`src/rtl/cpu_types_pkg.sv`:
```
// Shared CPU datapath types and the memory-stage state encoding.
package cpu_types_pkg;
    typedef logic [31:0] word_t;
    typedef logic [4:0]  regbits_t;

    typedef enum logic [1:0] {
        IDLE = 2'd0,
        BUSY = 2'd1,
        DONE = 2'd2
    } mem_state_t;

    // Word index of a byte address; the LL/SC link tracks whole words.
    function automatic logic [29:0] word_index(input word_t byte_addr);
        return byte_addr[31:2];
    endfunction
endpackage

```
`src/rtl/llsc_link.sv`:
```
// Load-linked reservation register: one word address plus a valid bit.
module llsc_link
    import cpu_types_pkg::*;
(
    input  logic        CLK,
    input  logic        nRST,
    input  logic        set,
    input  word_t       addr,
    input  logic        clr,
    input  logic        snoop,
    output logic        valid,
    output logic [29:0] link_addr
);
    logic        valid_reg;
    logic [29:0] addr_reg;

    // A new LL reservation beats any clear landing on the same edge.
    always_ff @(posedge CLK or negedge nRST) begin
        if (!nRST) begin
            valid_reg <= 1'b0;
            addr_reg  <= '0;
        end else if (set) begin
            valid_reg <= 1'b1;
            addr_reg  <= word_index(addr);
        end else if (clr || snoop) begin
            valid_reg <= 1'b0;
        end
    end

    assign valid     = valid_reg;
    assign link_addr = addr_reg;
endmodule

```
`src/rtl/memory_stage.sv`:
```
// Pipeline memory stage: drives the data cache, stalls until dhit, handles LL/SC.
module memory_stage
    import cpu_types_pkg::*;
(
    input  logic  CLK,
    input  logic  nRST,
    input  logic  ex_dREN,
    input  logic  ex_dWEN,
    input  logic  ex_datomic,
    input  word_t ex_addr,
    input  word_t ex_store,
    input  logic  wb_en,
    input  logic  dhit,
    input  word_t dmemload,
    input  logic  ccinv,
    input  word_t ccsnoopaddr,
    output logic  dmemREN,
    output logic  dmemWEN,
    output word_t dmemaddr,
    output word_t dmemstore,
    output logic  mem_stall,
    output word_t mem_rdata
);
    mem_state_t  state_reg;
    word_t       rdata_q;
    logic        link_valid;
    logic [29:0] link_addr;

    logic  is_sc, is_ll, is_plain_store;
    logic  snoop_hit, sc_fail, op_valid, active, done_now;
    logic  link_set, link_clr;
    word_t result;

    assign is_sc          = ex_datomic & ex_dWEN;
    assign is_ll          = ex_datomic & ex_dREN & ~ex_dWEN;
    assign is_plain_store = ex_dWEN & ~ex_datomic;

    assign snoop_hit = ccinv & (word_index(ccsnoopaddr) == link_addr);
    assign sc_fail   = is_sc & (~link_valid | (link_addr != word_index(ex_addr)) | snoop_hit);
    assign op_valid  = (ex_dREN | ex_dWEN) & ~sc_fail;
    assign active    = op_valid & (state_reg != DONE);
    assign done_now  = active & dhit;
    assign result    = is_sc ? 32'd1 : dmemload;

    // A failed SC never reaches the cache but still retires its reservation.
    assign link_set = done_now & is_ll;
    assign link_clr = (sc_fail & (state_reg != DONE))
                    | (done_now & is_sc)
                    | (done_now & is_plain_store & (word_index(ex_addr) == link_addr));

    llsc_link u_link (
        .CLK       (CLK),
        .nRST      (nRST),
        .set       (link_set),
        .addr      (ex_addr),
        .clr       (link_clr),
        .snoop     (snoop_hit),
        .valid     (link_valid),
        .link_addr (link_addr)
    );

    always_ff @(posedge CLK or negedge nRST) begin
        if (!nRST) begin
            state_reg <= IDLE;
            rdata_q   <= '0;
        end else begin
            case (state_reg)
                IDLE, BUSY: begin
                    if (!op_valid) begin
                        state_reg <= IDLE;
                    end else if (dhit) begin
                        rdata_q   <= result;
                        state_reg <= wb_en ? IDLE : DONE;
                    end else begin
                        state_reg <= BUSY;
                    end
                end
                DONE: begin
                    if (wb_en) state_reg <= IDLE;
                end
                default: state_reg <= IDLE;
            endcase
        end
    end

    // Outputs are forced low while reset is held so a pending request drops at once.
    assign dmemWEN   = nRST & active & ex_dWEN;
    assign dmemREN   = nRST & active & ex_dREN & ~ex_dWEN;
    assign dmemaddr  = (nRST & active) ? ex_addr  : '0;
    assign dmemstore = (nRST & active) ? ex_store : '0;
    assign mem_stall = nRST & active & ~dhit;

    always_comb begin
        mem_rdata = '0;
        if (nRST) begin
            if (state_reg == DONE) mem_rdata = rdata_q;
            else if (done_now)     mem_rdata = result;
        end
    end
endmodule
```
`config.mk`:
```
export PLATFORM = ihp-sg13g2
export DESIGN_NAME = memory_stage
export DESIGN_NICKNAME = d
export VERILOG_FILES = /design/src/rtl/cpu_types_pkg.sv /design/src/rtl/llsc_link.sv /design/src/rtl/memory_stage.sv
export SDC_FILE = /design/constraint.sdc
export NUM_CORES = 1
export LEC_CHECK = 0
export BUFFER_PORTS_ARGS = -buffer_cell sg13g2_buf_2
export CORE_MARGIN = 20
export CORE_UTILIZATION = 32
export CTS_CLUSTER_DIAMETER = 120
export CTS_CLUSTER_SIZE = 5
export DETAILED_ROUTE_END_ITERATION = 10
export GPL_TIMING_DRIVEN = 0
export PLACE_DENSITY = 0.66
export SYNTH_ARGS = -nofsm -noshare
export SYNTH_HDL_FRONTEND = slang
export SYNTH_SLANG_ARGS = --single-unit
```
`constraint.sdc`:
```
create_clock -name CLK -period 3.2 [get_ports CLK]
set_input_delay 0 -clock CLK [delete_from_list [all_inputs] [get_ports CLK]]
set_output_delay 0 -clock CLK [all_outputs]
set_load 0.05 [all_outputs]
```
# After elaboration in Yosys (flattened, before gate mapping)

Cells that the tools add are included.

Eq/ne operators: 7
Mux-type cells: 13
Bitwise operators: 29
Reductions and logical operators: 5

Operator list:

| cell                 | count |
|---|---|
| $mux W32             | 6 |
| $eq A30 B30 Y1       | 2 |
| $ne A30 B30 Y1       | 1 |
| $and A1 B1 Y1        | 19 |
| $mux W2              | 4 |
| $not A1 Y1           | 5 |
| $or A1 B1 Y1         | 5 |
| $ne A2 B2 Y1 const B | 2 |
| $pmux W2 S2          | 1 |
| $reduce_and A3 Y1    | 1 |
| $eq A2 B1 Y1 const B | 1 |
| $eq A2 B2 Y1 const B | 1 |
| $logic_not A2 Y1     | 1 |
| $mux W1              | 2 |
| $reduce_bool A2 Y1   | 1 |
| $reduce_or A2 Y1     | 1 |
| $logic_or A1 B1 Y1   | 1 |

Bits in registers: 65
Input port bits: 136
Output and inout port bits: 99
Logic and storage cells: 58

# Longest topological paths before layout

Gate-level depths: netlist (run 1).

Depth after elaboration: 14
Gate-level depth with buffers: 9
Gate-level depth less buffers: 6

# Cells and area by module

From an unflattened synthesis (run 1), not the netlist that was laid out.

Cell total of the unflattened synthesis: 501
Area, all modules: 8213.3 sq um

By module, submodules not included:

| module       | times used | cells an instance | area an instance (sq um) | seq. area each (sq um) |
|---|---|---|---|---|
| memory_stage | 1          | 433               | 5943.4                   | 1665.6 |
| llsc_link    | 1          | 68                | 2269.8                   | 1518.7 |

# Least setup slack after synthesis (run 1)

No wires, ideal clock.

Path type: flip-flop to output port
Start point: reg u_link.addr_reg[16] (netlist: u_link.link_addr[16])
End point: out mem_stall
Arrival: 1376 ps
Required time: 3200 ps
Setup slack: 1824 ps
Cell stages (with the launch flop): 8
Cells stage by stage: dfrbpq_1 -> xnor2_1 -> nand4_1 -> nor4_2 -> and4_1 -> a21oi_2 -> buf_8 -> nor4_2

Longest elaborated chain between the ends: 9
Elaborated cells on any way between the ends: 11
Those cells by class: eq/ne (2); bitwise (9)

RTL lines:

| what                                             | line                                   | text |
|---|---|---|
| from (decl)                                      | llsc_link.sv:15                        | `logic [29:0] addr_reg;` |
| from (signal assigned)                           | llsc_link.sv:24                        | `addr_reg <= word_index(addr);` |
| $ne A30 B30 Y1 or $eq A30 B30 Y1 (tied branches) | memory_stage.sv:39, memory_stage.sv:38 |  |
| $or A1 B1 Y1 or $and A1 B1 Y1 (tied branches)    | memory_stage.sv:39, memory_stage.sv:38 |  |
| $or A1 B1 Y1 (*)                                 | memory_stage.sv:39                     | `assign sc_fail = is_sc & (~link_valid \| (link_addr != word_index(ex_addr)) \| snoop_hit);` |
| $and A1 B1 Y1 (*)                                | memory_stage.sv:39                     |  |
| $not A1 Y1 (*)                                   | memory_stage.sv:40                     | `assign op_valid = (ex_dREN \| ex_dWEN) & ~sc_fail;` |
| $and A1 B1 Y1 (*)                                | memory_stage.sv:40                     |  |
| $and A1 B1 Y1 (*)                                | memory_stage.sv:41                     | `assign active = op_valid & (state_reg != DONE);` |
| $and A1 B1 Y1 (*) (2 in a row)                   | memory_stage.sv:91                     | `assign mem_stall = nRST & active & ~dhit;` |
| to (decl)                                        | memory_stage.sv:21                     | `output logic mem_stall,` |

Mark *: on every way between the ends. The rest lies on a longest branch, timed or not.

# Worst setup path in the final report (run 1)

Start point: reg u_link.addr_reg[10] (netlist: u_link.link_addr[10])
End point: out dmemaddr[19]

Longest elaborated chain between the ends: 9
Elaborated cells on any way between the ends: 11
Those cells by class: eq/ne (2); mux (1); bitwise (8)

RTL lines:

| what                                             | line                                   | text |
|---|---|---|
| $ne A30 B30 Y1 or $eq A30 B30 Y1 (tied branches) | memory_stage.sv:39, memory_stage.sv:38 |  |
| $or A1 B1 Y1 or $and A1 B1 Y1 (tied branches)    | memory_stage.sv:39, memory_stage.sv:38 |  |
| $or A1 B1 Y1 (*)                                 | memory_stage.sv:39                     |  |
| $and A1 B1 Y1 (*)                                | memory_stage.sv:39                     |  |
| $not A1 Y1 (*)                                   | memory_stage.sv:40                     |  |
| $and A1 B1 Y1 (*)                                | memory_stage.sv:40                     |  |
| $and A1 B1 Y1 (*)                                | memory_stage.sv:41                     |  |
| $and A1 B1 Y1 (*)                                | memory_stage.sv:89                     | `assign dmemaddr = (nRST & active) ? ex_addr : '0;` |
| $mux W32 (*)                                     | memory_stage.sv:89                     |  |
| to (decl)                                        | memory_stage.sv:19                     | `output word_t dmemaddr,` |

Marks and branches as above.

==> results of run 1 <==
## cell families (layout without fill, tap and decap cells)
kind of cell / count (synthesis) / count (layout)
simple gates: 238 / 238
mux: 30 / 30
flops: 65 / 65
compound gates: 103 / 103
xor+xnor: 60 / 60
buf+inv: 58 / 442
## worst min-delay path, stage by stage
cell and delay [ps]:
buf_2 90, and4_1 100, a221oi_1 90
## path summary, 6_finish.rpt
kind                                              endpoint  slack (ps)  cells past startpoint
min in group asynchronous         state_reg[1]$_DFFE_PN0P_          70                      2
setup reg to reg                  state_reg[0]$_DFFE_PN0P_        1370                      8
hold / removal                    u_link.valid$_DFFE_PN0P_          50                      3
setup / recovery                              dmemaddr[19]         700                     11
max in group asynchronous  u_link.link_addr[2]$_DFFE_PN0P_        2580                      4
hold reg to reg                    rdata_q[19]$_DFFE_PN0P_         310                      2
## cell usage after synthesis, types with 4 or more instances
master	instances
a22oi_1	63
and4_1	4
buf_1	37
buf_16	4
buf_2	10
buf_8	4
dfrbpq_1	65
mux2_1	30
nand2_1	36
nand3_1	65
nand4_1	14
nor2_1	29
nor2_2	41
nor2b_1	33
nor4_2	5
o21ai_1	33
xnor2_1	50
xor2_1	10
## layout make-up
type,instances,area share (%)
sequential,65,24.6
inverter,3,0.126
timing repair buffer,352,27.6
multi-input combinational,431,36.4
clock inverter,15,0.630
clock buffer,17,5.78
buffer,55,4.90
## report_power, final
part	switching (mW)	total (mW)	internal, mW
sequential	0.102	1.43	1.33
clock	0.318	1.08	0.761
combinational	0.376	0.719	0.342
## stage by stage
step / setup WS (ps) / instances
3_5_place_dp: 928 / 840
2_1_floorplan: 1820 / 554
5_1_grt: 417 / 938
3_3_place_gp: 1020 / 784
4_1_cts: 580 / 938
6_report: 702 / 938
## per-layer routing
metal / global-route usage [%] / vias to the layer above
Metal1: - / 2768
Metal2: 22.0 / 2491
Metal3: 13.4 / 93
Metal4: 0 / 0
Metal5: 0 / -
## what timing repair did
item / in CTS / in global routing
hold buffers: 66 / 0
hold endpoints to repair: 65 / 0
resized for setup: 0 / 0
==> impl_metrics.yaml, run 1 <==
clock_network:
  cts_tree: "built"
  clock-sinks: 65
  numCtsBuffers: 17
  htreeDepth: 4
  clock_latency_ps: 300
  cts_setup_buffers: 0
  clockBufferDepth: 2
  clockRootBuffer: "buf_8"
  clkSlewWorstSetupHoldPaths_ps: 30
detailed_routing:
  wl_um: 27100
  routedWlPerCell_um: 28.9
  via_count: 5352
  route.detailed.drc: 0
  routed.top_layer: "Metal4"
  drt_first_iter_violations: 243
  first_pass_iters: 4
  wl_metal2_um: 14800
  routed-wl-metal4_um: 545
  drt-vias-per-instance: 5.71
  wl_metal3_um: 11700
  detail-route-antenna-nets: 0
outcome:
  status: "complete, but fails checks"
  violations: "fanout limit"
critical_path:
  path_buf_inv: 5
  critPathLaunchType: "register"
  slowest_stage: "buf_1"
  required_ps: 3200
  critPathKind: "register to primary output"
  end_kind: "primary output"
  path_max_fanout: 8
  worstReg2RegStart: "u_link.link_addr[16]$_DFFE_PN0P_"
  cp_top_family: "buffers and inverters"
  crit_top_cell: "buf_1"
  slowest_delay_ps: 360
  crit_chain: "xnor2_1 > nand4_1 > nor4_2 > a21oi_1 > a21oi_2 > buf_8 > buf_1 > buf_16 > buf_1 > nor2_2 > buf_2"
  crit_start: "u_link.link_addr[10]$_DFFE_PN0P_"
  arrival_ps: 2500
final_layout:
  seqCellArea_um2: 3180
  n_fill_cell: 1478
  final_cell_mix: "240 x buf_2, 93 x buf_1, 66 x dlygate4sd3_1"
  multiInputGateArea_um2: 4720
  design_area_um2: 13000
  drive_above_1_share_pct: 33.3
  area_growth_pct: 51.4
  layout.nets: 1061
  antenna-diode-count: 0
  largest_register_ffs: 32
  postLayoutCoreUtil_pct: 50.0
  layout_commonest_cell: "buf_2"
timing:
  finalCriticalPeriod_ps: 2500
  finalSetupViolCount: 0
  fin_worst_skew_ps: 4.50
  post-route-period-util_pct: 78.1
  relSlewSlack_pct: 81.7
  fmax_mhz: 400
  drv_slew: 0
  finalHoldViolCount: 0
  whs_ps: 52.3
  fin_tns_setup_ps: 0
  tightest_slew_ps: 458
  fanout_violations: 1
  rsz0062_at_grt: "no"
floorplanning:
  rows: 42
  dieArea_um2: 41400
  die_y_um: 204
  core_area_um2: 25900
  die_x_um: 204
  taps: 0
  start_util_pct: 33.0
  io_pins: 235
logic_synthesis:
  yosysTopAreaCell: "dfrbpq_1"
  synth_compound_area_share_pct: 12.5
  synth_cell_types: 29
  synthMuxAreaShare_pct: 6.36
  synth.cell_area_um2: 8560
  synthTopCellsByArea: "dfrbpq_1 37%, xnor2_1 8.5%, a22oi_1 8.0%"
  synthDominantCellAreaShare_pct: 37.2
  avgSynthCellArea_um2: 15.4
  seq_area_frac_synth_pct: 37.2
  synth_comb_area_leader: "simple AND/OR/NAND/NOR gates"
  synthesis.nets: 690
  netlist_instances: 554
  synth_xor_area_share_pct: 10.2
  synth-simple-area-share_pct: 26.1
  synth_warnings: 1
  synth_ff_type: "dfrbpq_1"
  ys_ff_latch: 65
worst_hold_path:
  min-delay-start: "ex_dWEN"
  hp-class: "input pin to register"
placement:
  gp_congestion: 0.588
  place_area_um2: 11100
  hpwlAfterDp_um: 21700
  io_buffers: 230
flow_run:
  drv_cap: 0
global_routing:
  grt.overflow.total: 0
  grt_max_degree: 17
  grt_use_total_pct: 8.62
  grt_pass1_wl_um: 40600
  grt_pass1_vias: 5612
  antenna_found_initial: 0
pwr:
  leakage_nw: 922
  irDropWorstVdd_uv: 6350
  power_density_nw_per_um2: 249
  report.power.total_mw: 3.23
Power figures use the tool's default switching activity.
==> run 2: changes to the inputs <==
--- a/config.mk
+++ b/config.mk
@@ -5,6 +5,7 @@
 export SDC_FILE = /design/constraint.sdc
 export NUM_CORES = 1
 export LEC_CHECK = 0
+export ABC_AREA = 1
 export BUFFER_PORTS_ARGS = -buffer_cell sg13g2_buf_2
 export CORE_MARGIN = 20
 export CORE_UTILIZATION = 32
@@ -12,7 +13,7 @@
 export CTS_CLUSTER_SIZE = 5
 export DETAILED_ROUTE_END_ITERATION = 10
 export GPL_TIMING_DRIVEN = 0
-export PLACE_DENSITY = 0.66
+export PLACE_DENSITY = 0.67
 export SYNTH_ARGS = -nofsm -noshare
 export SYNTH_HDL_FRONTEND = slang
 export SYNTH_SLANG_ARGS = --single-unit
==> constraint.sdc (replaced) <==
create_clock -name CLK -period 2.3 [get_ports CLK]
set_input_delay 0 -clock CLK [delete_from_list [all_inputs] [get_ports CLK]]
set_output_delay 0 -clock CLK [all_outputs]
set_load 0.05 [all_outputs]
==> run 2 against run 1 <==
Compared with the run above: the run still ends with fanout limit unresolved; clock power increased by 39%; sequential power increased by 36%; combinational power increased by 34%; critical path type unchanged; largest cell class unchanged; highest routed layer unchanged.
==> impl_metrics.yaml, run 2 <==
floorplanning:
  taps: 0
  rows: 42
  io_pins: 235
  start_util_pct: 32.6
  die_y_um: 201
  dieArea_um2: 40600
  core_area_um2: 25600
  die_x_um: 201
critical_path:
  cp_top_family: "simple AND/OR/NAND/NOR gates"
  path_buf_inv: 5
  slowest_stage: "dfrbpq_1"
  worstReg2RegStart: "u_link.link_addr[22]$_DFFE_PN0P_"
  critPathLaunchType: "register"
  crit_start: "u_link.link_addr[22]$_DFFE_PN0P_"
  slowest_delay_ps: 220
  crit_top_cell: "buf_4"
  crit_chain: "xnor2_1 > nand2_1 > nor2_1 > nand2_1 > nor2_2 > nand2_2 > nor2b_2 > nand2_2 > a21oi_1 > nand3_1 > buf_4 > buf_4 > buf_2 > buf_4 > nor2_1 > buf_2"
  required_ps: 2300
  arrival_ps: 2110
  end_kind: "primary output"
  critPathKind: "register to primary output"
  path_max_fanout: 8
global_routing:
  grt_pass1_vias: 5578
  grt.overflow.total: 0
  grt_pass1_wl_um: 40400
  antenna_found_initial: 0
  grt_max_degree: 17
  grt_use_total_pct: 9.09
pwr:
  leakage_nw: 889
  power_density_nw_per_um2: 342
  irDropWorstVdd_uv: 10100
  report.power.total_mw: 4.41
logic_synthesis:
  ys_ff_latch: 65
  avgSynthCellArea_um2: 12.1
  netlist_instances: 689
  synth_commonest_cells: "182 x nand2_1, 89 x inv_1, 76 x nor2_1, 70 x nor2b_1, 68 x o21ai_1"
  synthDominantCellAreaShare_pct: 38.2
  yosysMostFrequentCell: "nand2_1"
  synth.cell_area_um2: 8340
  synthesis.nets: 825
  synth_ff_type: "dfrbpq_1"
  synth_warnings: 1
  synthTopCellsByArea: "dfrbpq_1 38%, nand2_1 16%, nor2b_1 7.6%"
  seq_area_frac_synth_pct: 38.2
  synth_cell_types: 23
  yosysTopAreaCell: "dfrbpq_1"
timing:
  post-route-period-util_pct: 91.8
  finalSetupViolCount: 0
  tightest_slew_ps: 259
  rsz0062_at_grt: "yes"
  finalHoldViolCount: 0
  drv_slew: 0
  fmax_mhz: 474
  finalCriticalPeriod_ps: 2110
  relSlewSlack_pct: 89.7
  fin_ws_ps: 189
  fin_worst_skew_ps: 6.57
  fanout_violations: 1
detailed_routing:
  first_pass_iters: 4
  routed.top_layer: "Metal4"
  wl_metal3_um: 12700
  routed-wl-metal4_um: 616
  route.detailed.drc: 0
  wl_metal2_um: 15000
  drt-vias-per-instance: 5.16
  drt_first_iter_violations: 231
  via_count: 5498
  wl_um: 28300
  routedWlPerCell_um: 26.6
  detail-route-antenna-nets: 0
clock_network:
  clock_latency_ps: 300
  clock-sinks: 65
  clkSlewWorstSetupHoldPaths_ps: 30
  numCtsBuffers: 17
  clockRootBuffer: "buf_8"
  clockBufferDepth: 2
  cts_tree: "built"
  htreeDepth: 4
worst_hold_path:
  min-delay-start: "ex_dREN"
  hp-class: "input pin to register"
placement:
  io_buffers: 232
  gp_congestion: 0.598
  hpwlAfterDp_um: 22400
  pre_cts_ws_ps: 44.6
  place_area_um2: 10800
final_layout:
  area_growth_pct: 54.8
  antenna-diode-count: 0
  multiInputGateArea_um2: 4270
  seqCellArea_um2: 3180
  n_fill_cell: 1545
  layout.nets: 1188
  design_area_um2: 12900
  largest_register_ffs: 32
  final_cell_mix: "235 x buf_2, 181 x nand2_1, 104 x inv_1"
  layout_commonest_cell: "buf_2"
  drive_above_1_share_pct: 28.3
flow_run:
  drv_cap: 0
outcome:
  violations: "fanout limit"
  status: "complete, but fails checks"
[run 2: cell count changes after synthesis, sizes merged, moves of 30 or more]
cell / delta
nand2: +149
inv: +90
a22oi: -63
nand3: -51
nor2b: +38
o21ai: +35
a21oi: +31
mux2: -30
[run 2: final timing paths]
path | to | slack (ps) | depth (start not counted)
setup / recovery | dmemaddr[19] | 190 | 16
hold / removal | state_reg[0]$_DFFE_PN0P_ | 70 | 5
setup reg to reg | u_link.link_addr[28]$_DFFE_PN0P_ | 320 | 17
hold reg to reg | state_reg[0]$_DFFE_PN0P_ | 280 | 1
max in group asynchronous | u_link.link_addr[4]$_DFFE_PN0P_ | 1610 | 5
min in group asynchronous | rdata_q[8]$_DFFE_PN0P_ | 200 | 3
[run 2: power breakdown]
part,total (mW),internal [mW],switching (mW)
Combinational,0.963,0.426,0.536
Clock,1.50,1.06,0.444
Sequential,1.95,1.83,0.118
Total,4.41,3.31,1.10
[run 2: cells by family after synthesis]
group                  share of synthesized area (%)
AO/OA/AOI/OAI                                   11.1
XOR/XNOR                                        5.92
buffers and inverters                           11.0
flip-flops                                      38.2
AND/OR/NAND/NOR                                 33.8
[run 2: repair_timing]
action,CTS,global route
pin swaps,2,2
hold buffers,64,0
resized for setup,11,33
setup buffers,2,2
setup endpoints to repair,27,62
cloned,0,0
endpoints found under the hold margin,65,0
[run 2: tightest hold or removal path, delay by kind of cell]
family,cells,cell delay [ps]
buffers and inverters,2,140
and+or+nand+nor,3,190
[run 2: metal layers]
metal	vias up	track usage, %
Metal3	99	14.6
Metal1	2889	-
Metal2	2510	22.5
Metal5	-	0
Metal4	0	0.0331
[run 2: cell type report]
| type | count | share of cell area, % |
|---|---|---|
| Clock buffer | 17 | 5.81 |
| Buffer | 34 | 3.05 |
| Inverter | 93 | 3.98 |
| Timing Repair Buffer | 345 | 28.7 |
| Multi-Input combinational cell | 496 | 33.1 |
| Sequential cell | 65 | 24.7 |
| Clock inverter | 15 | 0.633 |
[run 2: stage by stage]
step                hold slack, ps  instances  utilization [%]  TNS, ps
global route                  79.6       1065             50.4     -140
finish                        70.1       1065             50.4        0
detailed placement             119        966             42.1        0
global placement               118        921             40.8        0
CTS                           61.7       1064             49.7        0
floorplan                     55.9        689                -        0
